This design was run with modified .lib files in place of the original ASAP7 PDK's. Gate delays, capacitances and power were changed (see the excerpt below), so these are not the results of the original ASAP7. The PDK's .lef, .gds and wire RC files are unchanged.

### src/rtl/mdu_iterative_core_if.sv
// EX-stage to multiply/divide unit request and read-back bundle.
interface mdu_iterative_core_if;
  logic [31:0] operand1;
  logic [31:0] operand2;
  logic [2:0]  operation;
  logic        start;
  logic        busy;
  logic [31:0] dataRead;

  modport master (
    output operand1, operand2, operation, start,
    input  busy, dataRead
  );

  modport slave (
    input  operand1, operand2, operation, start,
    output busy, dataRead
  );
endinterface

### src/rtl/mdu_iterative_core.sv
// Multi-cycle MULT/MULTU/DIV/DIVU unit owning the HI/LO pair.
// Multiply latency is programmable; division is 32-step restoring plus a sign fix cycle.
module mdu_iterative_core #(
  parameter int unsigned MUL_LATENCY = 5,
  parameter int unsigned DIV_ITERS   = 32
) (
  input  logic                 clock,
  input  logic                 reset,
  mdu_iterative_core_if.slave  bus
);

  localparam int unsigned W  = 32;
  localparam int unsigned PW = 64;
  localparam int unsigned CW = 6;

  localparam logic [2:0] OP_READ_HI  = 3'd0;
  localparam logic [2:0] OP_READ_LO  = 3'd1;
  localparam logic [2:0] OP_WRITE_HI = 3'd2;
  localparam logic [2:0] OP_WRITE_LO = 3'd3;
  localparam logic [2:0] OP_MULT     = 3'd4;
  localparam logic [2:0] OP_MULTU    = 3'd5;
  localparam logic [2:0] OP_DIV      = 3'd6;
  localparam logic [2:0] OP_DIVU     = 3'd7;

  typedef enum logic [1:0] {
    S_IDLE     = 2'd0,
    S_MUL_WAIT = 2'd1,
    S_DIV_ITER = 2'd2,
    S_DIV_FIX  = 2'd3
  } state_t;

  state_t         r_state;
  state_t         w_next;
  logic [W-1:0]   r_hi;
  logic [W-1:0]   r_lo;
  logic [CW-1:0]  r_cnt;
  logic [PW-1:0]  r_prod;
  logic [W-1:0]   r_rem;
  logic [W-1:0]   r_quo;
  logic [W-1:0]   r_dvs;
  logic [W-1:0]   r_dividend;
  logic           r_q_neg;
  logic           r_r_neg;
  logic           r_dvz;

  logic           w_accept;
  logic           w_busy;
  logic [W-1:0]   w_data_read;
  logic           w_mul_signed;
  logic           w_div_signed;
  logic [PW-1:0]  w_a64;
  logic [PW-1:0]  w_b64;
  logic [PW-1:0]  w_prod;
  logic [W-1:0]   w_a_abs;
  logic [W-1:0]   w_b_abs;
  logic [W:0]     w_shift;
  logic           w_ge;
  logic [W-1:0]   w_rem_nxt;
  logic [W-1:0]   w_q_fix;
  logic [W-1:0]   w_r_fix;

  assign w_accept = bus.start && (r_state == S_IDLE);

  // Operand conditioning for both datapaths, sampled only on accept.
  assign w_mul_signed = (bus.operation == OP_MULT);
  assign w_div_signed = (bus.operation == OP_DIV);
  assign w_a64  = {{W{w_mul_signed & bus.operand1[W-1]}}, bus.operand1};
  assign w_b64  = {{W{w_mul_signed & bus.operand2[W-1]}}, bus.operand2};
  assign w_prod = w_a64 * w_b64;
  assign w_a_abs = (w_div_signed && bus.operand1[W-1]) ? W'(~bus.operand1 + W'(1)) : bus.operand1;
  assign w_b_abs = (w_div_signed && bus.operand2[W-1]) ? W'(~bus.operand2 + W'(1)) : bus.operand2;

  // One restoring step: shift in the next dividend bit, subtract if it fits.
  assign w_shift   = {r_rem, r_quo[W-1]};
  assign w_ge      = (w_shift >= {1'b0, r_dvs});
  assign w_rem_nxt = w_ge ? W'(w_shift - {1'b0, r_dvs}) : W'(w_shift);

  assign w_q_fix = r_q_neg ? W'(~r_quo + W'(1)) : r_quo;
  assign w_r_fix = r_r_neg ? W'(~r_rem + W'(1)) : r_rem;

  // State register.
  always_ff @(posedge clock) begin
    if (!reset) r_state <= S_IDLE;
    else        r_state <= w_next;
  end

  // Next-state logic.
  always_comb begin
    w_next = r_state;
    unique case (r_state)
      S_IDLE: begin
        if (w_accept) begin
          if (bus.operation == OP_MULT || bus.operation == OP_MULTU) w_next = S_MUL_WAIT;
          else if (bus.operation == OP_DIV || bus.operation == OP_DIVU) w_next = S_DIV_ITER;
        end
      end
      S_MUL_WAIT: if (r_cnt == CW'(1)) w_next = S_IDLE;
      S_DIV_ITER: if (r_cnt == CW'(1)) w_next = S_DIV_FIX;
      S_DIV_FIX:  w_next = S_IDLE;
      default:    w_next = S_IDLE;
    endcase
  end

  // FSM outputs.
  always_comb begin
    w_busy = 1'b0;
    if (r_state != S_IDLE) w_busy = 1'b1;
  end

  assign bus.busy = w_busy;

  // HI/LO read port is combinational so EX can forward in the same cycle.
  always_comb begin
    w_data_read = '0;
    if (bus.operation == OP_READ_HI)      w_data_read = r_hi;
    else if (bus.operation == OP_READ_LO) w_data_read = r_lo;
  end

  assign bus.dataRead = w_data_read;

  // Datapath and HI/LO updates.
  always_ff @(posedge clock) begin
    if (!reset) begin
      r_hi       <= '0;
      r_lo       <= '0;
      r_cnt      <= '0;
      r_prod     <= '0;
      r_rem      <= '0;
      r_quo      <= '0;
      r_dvs      <= '0;
      r_dividend <= '0;
      r_q_neg    <= 1'b0;
      r_r_neg    <= 1'b0;
      r_dvz      <= 1'b0;
    end else begin
      unique case (r_state)
        S_IDLE: begin
          if (w_accept) begin
            unique case (bus.operation)
              OP_WRITE_HI: r_hi <= bus.operand1;
              OP_WRITE_LO: r_lo <= bus.operand1;
              OP_MULT, OP_MULTU: begin
                r_prod <= w_prod;
                r_cnt  <= CW'(MUL_LATENCY);
              end
              OP_DIV, OP_DIVU: begin
                r_rem      <= '0;
                r_quo      <= w_a_abs;
                r_dvs      <= w_b_abs;
                r_dividend <= bus.operand1;
                r_dvz      <= (bus.operand2 == '0);
                r_q_neg    <= w_div_signed & (bus.operand1[W-1] ^ bus.operand2[W-1]);
                r_r_neg    <= w_div_signed & bus.operand1[W-1];
                r_cnt      <= CW'(DIV_ITERS);
              end
              OP_READ_HI, OP_READ_LO: ;
              default: ;
            endcase
          end
        end
        S_MUL_WAIT: begin
          r_cnt <= r_cnt - CW'(1);
          if (r_cnt == CW'(1)) {r_hi, r_lo} <= r_prod;
        end
        S_DIV_ITER: begin
          r_cnt <= r_cnt - CW'(1);
          r_rem <= w_rem_nxt;
          r_quo <= {r_quo[W-2:0], w_ge};
        end
        S_DIV_FIX: begin
          // Divide by zero returns all-ones quotient and the raw dividend.
          if (r_dvz) begin
            r_lo <= '1;
            r_hi <= r_dividend;
          end else begin
            r_lo <= w_q_fix;
            r_hi <= w_r_fix;
          end
        end
        default: ;
      endcase
    end
  end

endmodule
### src/flat_wrapper.sv
// flat-port wrapper written by rule: the top's interface ports become plain ports
module mdu_iterative_core_flat 
#(
  parameter int unsigned MUL_LATENCY = 5,
  parameter int unsigned DIV_ITERS   = 32
)
  (clock, reset, bus_operand1, bus_operand2, bus_operation, bus_start, bus_busy, bus_dataRead);
  mdu_iterative_core_if bus_i ();
  input  logic clock;
  input  logic reset;
  input wire logic [$bits(bus_i.operand1)-1:0] bus_operand1;
  input wire logic [$bits(bus_i.operand2)-1:0] bus_operand2;
  input wire logic [$bits(bus_i.operation)-1:0] bus_operation;
  input wire logic [$bits(bus_i.start)-1:0] bus_start;
  output wire logic [$bits(bus_i.busy)-1:0] bus_busy;
  output wire logic [$bits(bus_i.dataRead)-1:0] bus_dataRead;
  assign bus_i.operand1 = bus_operand1;
  assign bus_i.operand2 = bus_operand2;
  assign bus_i.operation = bus_operation;
  assign bus_i.start = bus_start;
  assign bus_busy = bus_i.busy;
  assign bus_dataRead = bus_i.dataRead;
  mdu_iterative_core #(.MUL_LATENCY(MUL_LATENCY), .DIV_ITERS(DIV_ITERS)) u_core (.clock(clock), .reset(reset), .bus(bus_i));
endmodule
### config.mk
export PLATFORM = asap7
export DESIGN_NAME = mdu_iterative_core_flat
export DESIGN_NICKNAME = d
export VERILOG_FILES = /design/src/rtl/mdu_iterative_core_if.sv /design/src/rtl/mdu_iterative_core.sv /design/src/flat_wrapper.sv
export SDC_FILE = /design/constraint.sdc
export NUM_CORES = 2
export LEC_CHECK = 0
export ABC_AREA = 1
export BC_NLDM_LIB_FILES = /design/modified/asap7sc7p5t_AO_RVT_FF_nldm_211120.lib /design/modified/asap7sc7p5t_INVBUF_RVT_FF_nldm_220122.lib /design/modified/asap7sc7p5t_OA_RVT_FF_nldm_211120.lib /design/modified/asap7sc7p5t_SIMPLE_RVT_FF_nldm_211120.lib /design/modified/asap7sc7p5t_SEQ_RVT_FF_nldm_220123.lib
export BUFFER_PORTS_ARGS = -buffer_cell BUFx3_ASAP7_75t_R
export CORE_MARGIN = 1
export CORE_UTILIZATION = 55
export CORNER = BC
export CTS_CLUSTER_DIAMETER = 20
export DETAILED_ROUTE_END_ITERATION = 6
export HOLD_SLACK_MARGIN = 15.0
export PLACE_DENSITY_LB_ADDON = 0.15
export SYNTH_ARGS = -nofsm -noshare
export SYNTH_HDL_FRONTEND = slang
export SYNTH_SLANG_ARGS = --single-unit
### constraint.sdc
# times in ps, capacitances in fF
create_clock -name clock -period 1060 [get_ports clock]
set_input_delay 212 -clock clock [delete_from_list [all_inputs] [get_ports clock]]
set_output_delay 212 -clock clock [all_outputs]
set_load 3 [all_outputs]
### asap7_excerpts/config.mk
# From asap7/config.mk (excerpt)
# The design's config.mk overrides what is set with ?=.
export DONT_USE_CELLS          = *x1p*_ASAP7* *xp*_ASAP7*
export DONT_USE_CELLS          += SDF* ICG*
export IO_PLACER_H             ?= M4
export IO_PLACER_V             ?= M5
export MIN_ROUTING_LAYER       ?= M2
export MIN_CLK_ROUTING_LAYER   ?= M4
export MAX_ROUTING_LAYER       ?= M7
### asap7_excerpts/tech.lef
# From asap7/lef/asap7_tech_1x_201209.lef (excerpt)
LAYER M2
  TYPE ROUTING ;
  DIRECTION HORIZONTAL ;
  WIDTH 0.018 ;
  PITCH 0.045 0.036 ;
END M2
LAYER M3
  TYPE ROUTING ;
  DIRECTION VERTICAL ;
  PITCH 0.036 ;
  WIDTH 0.018 ;
END M3
LAYER M4
  TYPE ROUTING ;
  DIRECTION HORIZONTAL ;
  PITCH 0.048 ;
  WIDTH 0.024 ;
END M4
LAYER M5
  TYPE ROUTING ;
  DIRECTION VERTICAL ;
  PITCH 0.048 ;
  WIDTH 0.024 ;
END M5
LAYER M6
  TYPE ROUTING ;
  DIRECTION HORIZONTAL ;
  PITCH 0.064 ;
  WIDTH 0.032 ;
END M6
LAYER M7
  TYPE ROUTING ;
  DIRECTION VERTICAL ;
  PITCH 0.064 ;
  WIDTH 0.032 ;
  TYPE ROUTING ;
  DIRECTION VERTICAL ;
END M7
# From asap7/lef/asap7sc7p5t_28_R_1x_220121a.lef (excerpt)
SITE asap7sc7p5t
  CLASS CORE ;
  SIZE 0.054 BY 0.270 ;
END asap7sc7p5t
### asap7_excerpts/setRC.tcl
# From asap7/setRC.tcl (excerpt)
# kohm/um and fF/um, for estimates until the routed wires are extracted.
set_layer_rc -layer M2 -resistance 4.62311E-02 -capacitance 1.84542E-01
set_layer_rc -layer M3 -resistance 3.63251E-02 -capacitance 1.53955E-01
set_layer_rc -layer M4 -resistance 2.03083E-02 -capacitance 1.89434E-01
set_layer_rc -layer M5 -resistance 1.93005E-02 -capacitance 1.71593E-01
set_layer_rc -layer M6 -resistance 1.18619E-02 -capacitance 1.76146E-01
set_layer_rc -layer M7 -resistance 1.25311E-02 -capacitance 1.47030E-01
set_wire_rc -signal -resistance 3.23151E-02 -capacitance 1.73323E-01
set_wire_rc -clock -resistance 5.13971E-02 -capacitance 1.44549E-01
### asap7_excerpts/modified/cells.lib
/* Modified .lib (not the original ASAP7 values) */
/* An excerpt, not the whole library; the values are the modified ones that the flow read. Cells:
   for some kinds of gate, the type with the most instances after synthesis. Some cells of the worst
   setup path after synthesis are included. Delay tables are given for some arcs of that path, cut
   to the rows and columns near its slews and loads. Where several tables fit an arc's edges, the
   slowest sets its delay; tables that set no delay on this path are left out. The other tables are
   samples, cut to their first index points. Units and nominal conditions, the same in each file,
   are given once. Everything else is left out. */
/* /design/modified/asap7sc7p5t_AO_RVT_FF_nldm_211120.lib (modified) */
library (asap7sc7p5t_AO_RVT_FF_nldm_211120) {
  delay_model : table_lookup;
  capacitive_load_unit (1,ff);
  leakage_power_unit : "1pW";
  time_unit : "1ps";
  voltage_unit : "1V";
  input_threshold_pct_fall : 50;
  input_threshold_pct_rise : 50;
  nom_voltage : 0.77;
  output_threshold_pct_fall : 50;
  output_threshold_pct_rise : 50;
  slew_lower_threshold_pct_fall : 10;
  slew_lower_threshold_pct_rise : 10;
  slew_upper_threshold_pct_fall : 90;
  slew_upper_threshold_pct_rise : 90;
  lu_table_template (delay_template_7x7_x1) {
    variable_1 : input_net_transition;
    variable_2 : total_output_net_capacitance;
  }
  cell (AO21x1_ASAP7_75t_R) {
    area : 0.08748;
    leakage_power () {
      value : 126.303;
    }
    pin (Y) {
      direction : output;
      function : "(A1 * A2) + (B)";
    }
    pin (A1) {
      direction : input;
      capacitance : 0.527007;
    }
    pin (A2) {
      direction : input;
      capacitance : 0.539047;
    }
    pin (B) {
      direction : input;
      capacitance : 0.539294;
    }
  }
  cell (AOI21x1_ASAP7_75t_R) {
    area : 0.11664;
    pin (Y) {
      direction : output;
      function : "(!A1 * !B) + (!A2 * !B)";
      timing () {
        related_pin : "A2";
        timing_sense : negative_unate;
        timing_type : combinational;
        cell_fall (delay_template_7x7_x1) {
          index_1 ("5, 10, 20, 40");
          index_2 ("1.44, 2.88");
          values ( \
            "6.18101, 8.57162", \
            "6.98029, 9.3913", \
            "8.23846, 10.9125", \
            "10.0706, 13.1797" \
          );
        }
      }
    }
    pin (A1) {
      direction : input;
      capacitance : 1.05382;
    }
    pin (A2) {
      direction : input;
      capacitance : 0.926304;
    }
    pin (B) {
      direction : input;
      capacitance : 1.05538;
    }
  }
}
/* /design/modified/asap7sc7p5t_INVBUF_RVT_FF_nldm_220122.lib (modified) */
library (asap7sc7p5t_INVBUF_RVT_FF_nldm_211120) {
  lu_table_template (delay_template_7x7_x1) {
    variable_1 : input_net_transition;
    variable_2 : total_output_net_capacitance;
  }
  power_lut_template (power_template_7x7_x1) {
    variable_1 : input_transition_time;
    variable_2 : total_output_net_capacitance;
  }
  cell (BUFx2_ASAP7_75t_R) {
    area : 0.0729;
    leakage_power () {
      value : 98.2858;
    }
    pin (Y) {
      direction : output;
      function : "A";
    }
    pin (A) {
      direction : input;
      capacitance : 0.467404;
    }
  }
  cell (BUFx3_ASAP7_75t_R) {
    area : 0.08748;
    pin (Y) {
      direction : output;
      function : "A";
      timing () {
        related_pin : "A";
        timing_sense : positive_unate;
        timing_type : combinational;
        cell_fall (delay_template_7x7_x1) {
          index_1 ("5, 10");
          index_2 ("2.88, 5.76, 11.52, 23.04");
          values ( \
            "11.9936, 14.3568, 18.5308, 26.4271", \
            "13.3987, 15.756, 19.9317, 27.8399" \
          );
        }
      }
    }
    pin (A) {
      direction : input;
      capacitance : 0.561746;
    }
  }
  cell (INVx1_ASAP7_75t_R) {
    area : 0.04374;
    leakage_power () {
      value : 52.5121;
    }
    pin (Y) {
      direction : output;
      function : "!A";
      timing () {
        related_pin : "A";
        timing_sense : negative_unate;
        timing_type : combinational;
        cell_rise (delay_template_7x7_x1) {
          index_1 ("20, 40, 80");
          index_2 ("1.44, 2.88");
          values ( \
            "10.8613, 15.1098", \
            "14.463, 20.1543", \
            "19.5428, 27.1293" \
          );
        }
      }
      internal_power () {
        related_pin : "A";
        rise_power (power_template_7x7_x1) {
          index_1 ("5, 10");
          index_2 ("0.72, 1.44, 2.88");
          values ( \
            "0.19202, 0.197763, 0.202475", \
            "0.184883, 0.188339, 0.191837" \
          );
        }
      }
    }
    pin (A) {
      direction : input;
      capacitance : 0.731576;
    }
  }
}
/* /design/modified/asap7sc7p5t_OA_RVT_FF_nldm_211120.lib (modified) */
library (asap7sc7p5t_OA_RVT_FF_nldm_211120) {
  lu_table_template (delay_template_7x7_x1) {
    variable_1 : input_net_transition;
    variable_2 : total_output_net_capacitance;
  }
  cell (OA21x2_ASAP7_75t_R) {
    area : 0.10206;
    pin (Y) {
      direction : output;
      function : "(A1 * B) + (A2 * B)";
      timing () {
        related_pin : "A1";
        timing_sense : positive_unate;
        timing_type : combinational;
        cell_fall (delay_template_7x7_x1) {
          index_1 ("5, 10, 20");
          index_2 ("1.44, 2.88");
          values ( \
            "9.51373, 10.9057", \
            "10.1111, 11.5002", \
            "11.3426, 12.7274" \
          );
        }
      }
    }
    pin (A1) {
      direction : input;
      capacitance : 0.525603;
    }
    pin (A2) {
      direction : input;
      capacitance : 0.551216;
    }
    pin (B) {
      direction : input;
      capacitance : 0.540873;
    }
  }
  cell (OAI21x1_ASAP7_75t_R) {
    area : 0.11664;
    leakage_power () {
      value : 97.9848;
    }
    pin (Y) {
      direction : output;
      function : "(!A1 * !A2) + (!B)";
    }
    pin (A1) {
      direction : input;
      capacitance : 1.05333;
    }
    pin (A2) {
      direction : input;
      capacitance : 0.917082;
    }
    pin (B) {
      direction : input;
      capacitance : 1.17206;
    }
  }
}
/* /design/modified/asap7sc7p5t_SIMPLE_RVT_FF_nldm_211120.lib (modified) */
library (asap7sc7p5t_SIMPLE_RVT_FF_nldm_250407) {
  lu_table_template (delay_template_7x7) {
    variable_1 : input_net_transition;
    variable_2 : total_output_net_capacitance;
  }
  power_lut_template (power_template_7x7) {
    variable_1 : input_transition_time;
    variable_2 : total_output_net_capacitance;
  }
  cell (AND2x2_ASAP7_75t_R) {
    area : 0.08748;
    cell_leakage_power : 125.204;
    leakage_power () {
      value : 125.204;
    }
    pin (Y) {
      direction : output;
      function : "(A * B)";
      timing () {
        related_pin : "A";
        timing_sense : positive_unate;
        timing_type : combinational;
        cell_fall (delay_template_7x7) {
          index_1 ("10, 20");
          index_2 ("1.44, 2.88, 5.76");
          values ( \
            "11.0482, 12.5599, 15.1326", \
            "13.2765, 14.789, 17.3644" \
          );
        }
      }
      internal_power () {
        related_pin : "B";
        rise_power (power_template_7x7) {
          index_1 ("5, 10, 20");
          index_2 ("1.44, 2.88, 5.76");
          values ( \
            "0.692969, 0.71611, 0.738383", \
            "0.68249, 0.702718, 0.727244", \
            "0.669304, 0.681815, 0.708086" \
          );
        }
      }
    }
    pin (A) {
      direction : input;
      capacitance : 0.62208;
    }
    pin (B) {
      direction : input;
      capacitance : 0.634712;
    }
  }
  cell (FAx1_ASAP7_75t_R) {
    area : 0.20412;
    cell_leakage_power : 203.602;
    leakage_power () {
      value : 203.602;
    }
    pin (CON) {
      direction : output;
      function : "(!A * !B) + (!A * !CI) + (!B * !CI)";
      internal_power () {
        related_pin : "CI";
        rise_power (power_template_7x7) {
          index_1 ("5, 10, 20");
          index_2 ("0.72, 1.44");
          values ( \
            "1.10504, 1.11265", \
            "1.08878, 1.10071", \
            "1.06319, 1.0806" \
          );
        }
      }
    }
    pin (SN) {
      direction : output;
      function : "(A * B * !CI) + (A * !B * CI) + (!A * B * CI) + (!A * !B * !CI)";
      timing () {
        related_pin : "CON";
        timing_sense : negative_unate;
        timing_type : combinational_fall;
        when : "(A * B * !CI)";
        cell_fall (delay_template_7x7) {
          index_1 ("10, 20, 40");
          index_2 ("0.72, 1.44, 2.88");
          values ( \
            "9.22602, 11.7226, 16.587", \
            "11.6545, 14.8171, 19.9643", \
            "14.6582, 18.9044, 25.6945" \
          );
        }
      }
    }
    pin (A) {
      direction : input;
      capacitance : 2.20674;
    }
    pin (B) {
      direction : input;
      capacitance : 2.42134;
    }
    pin (CI) {
      direction : input;
      capacitance : 1.78339;
    }
  }
  cell (NAND2x1_ASAP7_75t_R) {
    area : 0.08748;
    cell_leakage_power : 81.0553;
    leakage_power () {
      value : 81.0553;
    }
    pin (Y) {
      direction : output;
      function : "(!A) + (!B)";
      timing () {
        related_pin : "B";
        timing_sense : negative_unate;
        timing_type : combinational;
        cell_rise (delay_template_7x7) {
          index_1 ("5, 10");
          index_2 ("0.72, 1.44, 2.88");
          values ( \
            "6.4165, 8.56145, 12.6455", \
            "8.03799, 10.2139, 14.3069" \
          );
        }
      }
    }
    pin (A) {
      direction : input;
      capacitance : 0.884764;
    }
    pin (B) {
      direction : input;
      capacitance : 0.886051;
    }
  }
  cell (NOR2x1_ASAP7_75t_R) {
    area : 0.08748;
    cell_leakage_power : 77.9839;
    leakage_power () {
      value : 77.9839;
    }
    pin (Y) {
      direction : output;
      function : "(!A * !B)";
      timing () {
        related_pin : "A";
        timing_sense : negative_unate;
        timing_type : combinational;
        cell_rise (delay_template_7x7) {
          index_1 ("5, 10");
          index_2 ("0.72, 1.44, 2.88");
          values ( \
            "5.4229, 6.93272, 9.88574", \
            "6.39697, 7.95498, 10.9228" \
          );
        }
      }
    }
    pin (A) {
      direction : input;
      capacitance : 1.08944;
    }
    pin (B) {
      direction : input;
      capacitance : 1.10419;
    }
  }
  cell (OR2x2_ASAP7_75t_R) {
    area : 0.08748;
    cell_leakage_power : 177.286;
    leakage_power () {
      value : 177.286;
    }
    pin (Y) {
      direction : output;
      function : "(A) + (B)";
      timing () {
        related_pin : "A";
        timing_sense : positive_unate;
        timing_type : combinational;
        cell_rise (delay_template_7x7) {
          index_1 ("5, 10, 20");
          index_2 ("1.44, 2.88");
          values ( \
            "13.4267, 15.6407", \
            "14.8937, 17.102", \
            "17.6587, 19.8669" \
          );
        }
      }
    }
    pin (A) {
      direction : input;
      capacitance : 0.499484;
    }
    pin (B) {
      direction : input;
      capacitance : 0.497677;
    }
  }
  cell (XOR2x2_ASAP7_75t_R) {
    area : 0.16038;
    cell_leakage_power : 135.639;
    leakage_power () {
      value : 135.639;
    }
    pin (Y) {
      direction : output;
      function : "(A * !B) + (!A * B)";
      timing () {
        related_pin : "A";
        timing_sense : non_unate;
        timing_type : combinational;
        cell_rise (delay_template_7x7) {
          index_1 ("10, 20, 40");
          index_2 ("1.44, 2.88, 5.76");
          values ( \
            "25.2114, 27.8687, 32.3841", \
            "27.8302, 30.4898, 35.008", \
            "31.7025, 34.341, 38.8476" \
          );
        }
      }
    }
    pin (A) {
      direction : input;
      capacitance : 1.05558;
    }
    pin (B) {
      direction : input;
      capacitance : 1.14664;
    }
  }
}
/* /design/modified/asap7sc7p5t_SEQ_RVT_FF_nldm_220123.lib (modified) */
library (asap7sc7p5t_SEQ_RVT_FF_nldm_220123) {
  lu_table_template (delay_template_7x7) {
    variable_1 : input_net_transition;
    variable_2 : total_output_net_capacitance;
  }
  cell (DFFHQNx1_ASAP7_75t_R) {
    area : 0.2916;
    leakage_power () {
      value : 185.359;
    }
    pin (QN) {
      direction : output;
      function : "IQN";
      timing () {
        related_pin : "CLK";
        timing_sense : non_unate;
        timing_type : rising_edge;
        cell_rise (delay_template_7x7) {
          index_1 ("5, 10, 20");
          index_2 ("0.72, 1.44, 2.88");
          values ( \
            "19.2403, 21.1391, 24.2438", \
            "20.1368, 22.013, 25.1212", \
            "21.5983, 23.4982, 26.6023" \
          );
        }
      }
    }
    pin (CLK) {
      direction : input;
      capacitance : 0.610752;
    }
    pin (D) {
      direction : input;
      capacitance : 0.726979;
    }
    ff (IQN,IQNN) {
      clocked_on : "CLK";
      next_state : "!D";
    }
  }
}
The following results are with the modified .lib, not the original.
==> Word-level counts from Yosys, hierarchy flattened <==
Index checks and enable logic that the tools add are counted.
{ "word_totals": {"regBits": 267, "latch_bits": 0, "input_bits": 70, "memories": 0, "romBits": 0, "ram_bits": 0} }
{ "classes": {"mux": 33, "n_lt_le_gt_ge": 1, "mul": 1, "div": 0, "n_shift": 0, "n_bitwise": 9, "n_addsub": 6, "n_reduce_logical": 22, "eq_ne": 19} }
{ "ops": {"columns": ["operator", "n"], "rows": [
  ["$mux W32", 19],
  ["$pmux W32 S3", 2],
  ["$add A32 B1 Y32 const B", 4],
  ["$not A32 Y32", 4],
  ["$pmux W32 S2", 2],
  ["$mul A33 B33 Y64", 1],
  ["$ge A33 B32 Y1", 1],
  ["$logic_not A32 Y1", 1],
  ["$sub A32 B32 Y32", 1],
  ["$pmux W6 S2", 2],
  ["$eq A3 B3 Y1 const B", 4],
  ["$reduce_and A3 Y1", 4],
  ["$reduce_and A4 Y1", 3],
  ["$mux W2", 5],
  ["$pmux W2 S4", 1],
  ["$eq A3 B2 Y1 const B", 2],
  ["$eq A6 B1 Y1 const B", 1],
  ["$mux W6", 1],
  ["$ne A2 B1 Y1 const B", 3],
  ["$ne A2 B2 Y1 const B", 3],
  ["$ne A3 B3 Y1 const B", 2],
  ["$reduce_bool A2 Y1", 3],
  ["$reduce_or A2 Y1", 3],
  ["$sub A6 B1 Y6 const B", 1],
  ["other kinds (11)", 18]
]} }

==> Longest topological paths before layout <==
{ "depth": {"depth_word": 6, "depth_mapped": 44, "mapped_depth_nobuf": 39} }

==> Worst setup path after synthesis <==
OpenSTA, ideal clock, no wires.
{ "synth_path": {"path_kind": "input port to flip-flop", "from": "in bus_operand1[3]", "to": "reg u_core.r_prod[50]", "arrival_time_ps": 868.6, "setup_ps": 8.5, "t_required_ps": 1051.5, "cell_stages": 40, "slack_ps": 183.0, "cell_sequence": "BUFx3 > BUFx2 > BUFx2 > BUFx2 > AND2x2 > FAx1 > INVx1 > FAx1 > INVx1 > FAx1 > INVx1 > OAI21x1 > INVx1 > NAND2x1 > XOR2x2 > FAx1 > INVx1 > FAx1 > [4 not listed] > FAx1 > INVx1 > AND3x1 > NOR2x1 > OA21x2 > OA21x2 > OA21x2 > OA21x2 > OAI21x1 > AOI21x1 > OA21x2 > OAI21x1 > AND3x1 > OAI21x1 > NAND2x1 > XOR2x2 > OA211x2 > BUFx2"} }
{ "synth_between": {"elab_chain_cells": 1} }
{ "synth_lines": {"columns": ["item", "line", "rtl"], "rows": [
  ["start, declared", "flat_wrapper.sv:11", "input wire logic [$bits(bus_i.operand1)-1:0] bus_operand1;"],
  ["$mul A33 B33 Y64", "mdu_iterative_core.sv:69", "assign w_prod = w_a64 * w_b64;"],
  ["end signal, assigned", "mdu_iterative_core.sv:143", "r_prod <= w_prod;"],
  ["end, declared", "mdu_iterative_core.sv:37", "logic [PW-1:0] r_prod;"]
]} }
Every way passes these cells.
A chain may end at the register's enable or synchronous reset.

==> Final worst setup path <==
{ "layout_path": {"from": "in bus_operand1[31]", "to": "reg u_core.r_prod[63]"} }
{ "layout_between": {"elab_chain_cells": 2} }
{ "layout_lines": {"columns": ["item", "line", "rtl"], "rows": [
  ["$and A1 B1 Y1", "mdu_iterative_core.sv:67", "assign w_a64 = {{W{w_mul_signed & bus.operand1[W-1]}}, bus.operand1};"],
  ["$mul A33 B33 Y64 *", "mdu_iterative_core.sv:69", null]
]} }
Every way passes the cells marked *; elsewhere a longest branch is shown, timed or not.

==> Cells and area after synthesis, for the excerpt's cell types <==
{ "synth_cells_by_type": {"columns": ["cell_type", "n", "total_area_um2"], "rows": [
  ["INVx1", 2256, 98.677],
  ["AND2x2", 1207, 105.588],
  ["FAx1", 1021, 208.407],
  ["BUFx2", 502, 36.596],
  ["XOR2x2", 440, 70.567],
  ["AO21x1", 420, 36.742],
  ["NOR2x1", 333, 29.131],
  ["DFFHQNx1", 267, 77.857],
  ["NAND2x1", 241, 21.083],
  ["OAI21x1", 199, 23.211],
  ["AOI21x1", 171, 19.945],
  ["OA21x2", 144, 14.697],
  ["BUFx3", 19, 1.662],
  ["OR2x2", 6, 0.525],
  ["types not in the excerpt (32)", 575, 73.891],
  ["total", 7801, 818.580]
]} }

==> Cell delays on the worst setup path before layout <==
OpenSTA, ideal clock, no wires.
{ "synth_path_start": {"path_kind": "input port to flip-flop", "port_arrival_ps": 212.0} }
{ "synth_arcs": {"columns": ["cell_type", "arc", "edges", "input_transition_ps", "load_cap_fF", "arc_delay_ps"], "rows": [
  ["BUFx3", "A to Y", "fall to fall", 0.0, 6.26, 13.3],
  ["BUFx2", "A to Y", "fall to fall", 11.8, 5.98, 19.0],
  ["BUFx2", "A to Y", "fall to fall", 15.5, 4.88, 18.8],
  ["BUFx2", "A to Y", "fall to fall", 13.3, 6.10, 19.5],
  ["AND2x2", "A to Y", "fall to fall", 15.8, 2.42, 13.4],
  ["FAx1", "B to CON", "fall to rise", 6.5, 0.73, 16.4],
  ["FAx1", "CON to SN", "rise to fall", 26.5, 0.73, 12.7],
  ["INVx1", "A to Y", "fall to rise", 20.8, 2.42, 13.9],
  ["FAx1", "B to SN", "rise to fall", 18.0, 0.73, 31.6],
  ["INVx1", "A to Y", "fall to rise", 22.1, 2.21, 13.6],
  ["FAx1", "A to SN", "rise to fall", 17.3, 3.08, 63.1],
  ["INVx1", "A to Y", "fall to rise", 52.4, 2.34, 20.0],
  ["[17 not listed]", null, null, null, null, null],
  ["OA21x2", "A1 to Y", "fall to fall", 4.7, 1.50, 9.5],
  ["OA21x2", "A1 to Y", "fall to fall", 4.6, 1.89, 9.9],
  ["OAI21x1", "A2 to Y", "fall to rise", 5.2, 2.63, 7.1],
  ["AOI21x1", "A2 to Y", "rise to fall", 12.0, 2.02, 8.2],
  ["OA21x2", "A1 to Y", "fall to fall", 11.6, 1.97, 10.8],
  ["OAI21x1", "A2 to Y", "fall to rise", 5.3, 2.62, 7.1],
  ["AND3x1", "A to Y", "rise to rise", 11.7, 2.02, 14.8],
  ["OAI21x1", "A2 to Y", "rise to fall", 11.1, 0.89, 4.2],
  ["NAND2x1", "B to Y", "fall to rise", 5.2, 1.50, 8.8],
  ["XOR2x2", "A to Y", "rise to rise", 14.9, 0.46, 24.7],
  ["OA211x2", "A1 to Y", "rise to rise", 6.4, 0.47, 10.0],
  ["BUFx2", "A to Y", "rise to rise", 4.1, 0.73, 9.9]
]} }
{ "synth_capture": {"arrival_time_ps": 868.6, "t_required_ps": 1051.5, "slack_ps": 183.0} }

The following results are with the modified .lib, not the original.
==> results.sh <==
export IMPL_dr_wl_m3_um=10920
export IMPL_hold_depth=1
export IMPL_synth_seq_cells=267
export IMPL_pin_count=103
export IMPL_num_rows=142
export IMPL_required_ps=1114
export IMPL_tightestPinTransition_ps=313.6
export IMPL_cts_tree="built"
export IMPL_place_gp_congestion=0.6363
export IMPL_place_inst=7790
export IMPL_synth_top_area_share_pct=25.46
export IMPL_cts_made_buffers=20
export IMPL_rrSetupSlack_ps=580
export IMPL_timing_slew_headroom_pct=1.994
export IMPL_syn_nets=8892
export IMPL_rsz0062_at_grt="no"
export IMPL_cts_resized=0
export IMPL_fin_cells=7826
export IMPL_critPathBufInv=8
export IMPL_post_route_period_util_pct=82.70
export IMPL_grt_pass1_vias=55040
export IMPL_worst_path_most_repeated_cell="FAx1"
export IMPL_worst_r2r_startpoint="u_core.r_state[0]"
export IMPL_fin_setup_tns_ps=0
export IMPL_grt_usage_pct=15.62
export IMPL_critPathSlowestCell="FAx1"
export IMPL_critPathArrivalTime_ps=931
export IMPL_h_tree_depth=1
export IMPL_setup_viol=0
export IMPL_yosysUniqueCellTypes=46
export IMPL_min_period_ps=876.7
export IMPL_critPathLaunch="bus_operand1[31]"
export IMPL_wl_m2_um=7037
export IMPL_drive_gt1_share_pct=29.45
export IMPL_cp_start_kind="input port"
export IMPL_cts_max_path_buffers=3
export IMPL_cts_sinks=267
export IMPL_grt_overflow=0
export IMPL_slew_viol_final=0
export IMPL_yosysWarnings=1
export IMPL_grt_pass1_wl_um=32130
export IMPL_wire_per_inst_um=2.703
export IMPL_drc_errors=0
export IMPL_hold_viol=0
export IMPL_drt_initial_drc_count=1229
export IMPL_grt_max_degree=126
export IMPL_clk_pin_slew_ps=12
export IMPL_post_cts_setup_buffers=0
export IMPL_routed_wirelength_um=21150
export IMPL_postRouteAntennaNets=0
export IMPL_postSynthAreaPerCell_um2=0.1049
export IMPL_critPathMaxFanout=28
export IMPL_die_y_um=40.58
export IMPL_start_util_pct=55.45
export IMPL_drtPass1Iterations=6
export IMPL_synthesis_area_um2=818.6
export IMPL_end_kind="flop"
export IMPL_fin_skew_ps=7.441
export IMPL_port_buffers=102
export IMPL_reg2reg_depth=8
export IMPL_min_to="u_core.r_dividend[31]"
export IMPL_synth_area_top_cells="FAx1, AND2x2, INVx1"
export IMPL_crit_type="in -> reg"
export IMPL_min_from="u_core.r_dividend[31]"
export IMPL_ys_flop_type="DFFHQNx1"
export IMPL_fmax_mhz=1141
export IMPL_wl_m4_um=2695
export IMPL_fin_nets=8547
export IMPL_core_um2=1476
export IMPL_syn2layout_area_growth_pct=-0.5202
export IMPL_holdBufCountCts=0
export IMPL_hold_path_class="reg -> reg"
export IMPL_status="finished, final reports clean"
export IMPL_diodes=0
export IMPL_die_area_um2=1647
export IMPL_die_w_um=40.58
export IMPL_maxCapViolCount=0
export IMPL_hpwlAfterDp_um=16550
export IMPL_cts_root_buf="BUFx8"
export IMPL_max_stage_delay_ps=58
export IMPL_insertion_delay_ps=61
export IMPL_vias_per_cell=7.507
export IMPL_postSynthCellCount=7801
export IMPL_yosysTopAreaCell="FAx1"
export IMPL_regToRegEndpoint="u_core.r_hi[20]"
export IMPL_vias=58750
export IMPL_ys_seq_area_share_pct=9.511
export IMPL_critPathTopFamily="adder cells"
export IMPL_async_reset_ff_share_pct=0
export IMPL_synth_top_cells_by_count="INVx1, AND2x2, FAx1, BUFx2, XOR2x2"
export IMPL_yosysMostFrequentCell="INVx1"
-- cell families after synthesis --
| family | Yosys count | synth area share, % |
|---|---|---|
| XOR/XNOR | 532 | 10.45 |
| AO/OA/AOI/OAI | 1207 | 16.15 |
| AND/OR/NAND/NOR | 1954 | 21.16 |
| flip-flops | 267 | 9.511 |
| adder cells (fa/ha/maj) | 1037 | 25.72 |
| buffers and inverters | 2804 | 17.00 |
-- placed cells by master (no fill, tap or decap), types with 171 or more instances in the layout --
| cell type | n |
|---|---|
| INVx1 | 2254 |
| AND2x2 | 1207 |
| FAx1 | 1021 |
| XOR2x2 | 440 |
| AO21x1 | 420 |
| NOR2x1 | 333 |
| DFFHQNx1 | 267 |
| NAND2x1 | 241 |
| OAI21x1 | 199 |
| AOI21x1 | 171 |
-- area by class of cell --
cell class              instances  area (um2)
clock buffers                  32       9.535
clock inverters                 4      0.5978
fillers                      8546       661.8
inverters                    2275       99.84
multi-input cells            4730       601.5
flip-flops and latches        267       77.86
well taps                     356       10.38
repair buffers                162       14.58
-- metrics by stage --
stage / hold WS, ps / instance area, um2 / utilization (%) / worst slack (ps)
final: 20.92 / 814.3 / 55.16 / 183.3
after global routing: 21.83 / 814.3 / 55.16 / 155.4
after CTS: 20.96 / 814.3 / 55.16 / 196.0
after detailed placement: 20.81 / 804.2 / 54.48 / 133.2
after global placement: 20.63 / 803.9 / 54.46 / 144.5
after floorplan: 20.02 / 818.6 / - / 183.0
-- routing by layer --
| metal | vias up | share of wire [%] | global-route usage (%) |
|---|---|---|---|
| M3 | 4319 | 52 | 33.80 |
| M2 | 34440 | 33 | 36.26 |
| M4 | 287 | 13 | 3.393 |
| M6 | 2 | 0.014 | 0 |
| M7 | - | 0.043 | 0.05688 |
| M5 | 6 | 2.3 | 2.168 |
| M1 | 19700 | - | - |
-- state kept, by name (all words and copies together), names as in the netlist --
register / cells
u_core.r_dividend: 32
u_core.r_dvz: 1
u_core.r_prod: 64
u_core.r_state: 2
u_core.r_r_neg: 1
u_core.r_q_neg: 1
u_core.r_cnt: 6
u_core.r_lo: 32
u_core.r_hi: 32
u_core.r_dvs: 32
u_core.r_rem: 32
u_core.r_quo: 32
-- worst max-delay path by stage --
| stage | end | slack (ps) | cells after the start |
|---|---|---|---|
| after global placement | u_core.r_prod[63] | 144 | 29 |
| after floorplan | u_core.r_prod[50] | 183 | 40 |
| after global routing | u_core.r_prod[63] | 155 | 29 |
| after detailed placement | u_core.r_prod[63] | 133 | 29 |
| after CTS | u_core.r_prod[63] | 196 | 29 |
| final | u_core.r_prod[63] | 183 | 29 |
-- worst register-to-register path, stage delays in order (launching register included) --
cell and delay [ps]:
DFFHQNx1 62, NOR2x1 70, INVx1 22, BUFx3 34, OAI22x1 36, NOR2x1 58, INVx1 133, AO221x1 49
OA21x2 10
Power is left out: the tool's default activity adds up to more than one toggle a clock period on the data nets, which glitch-free logic cannot reach.
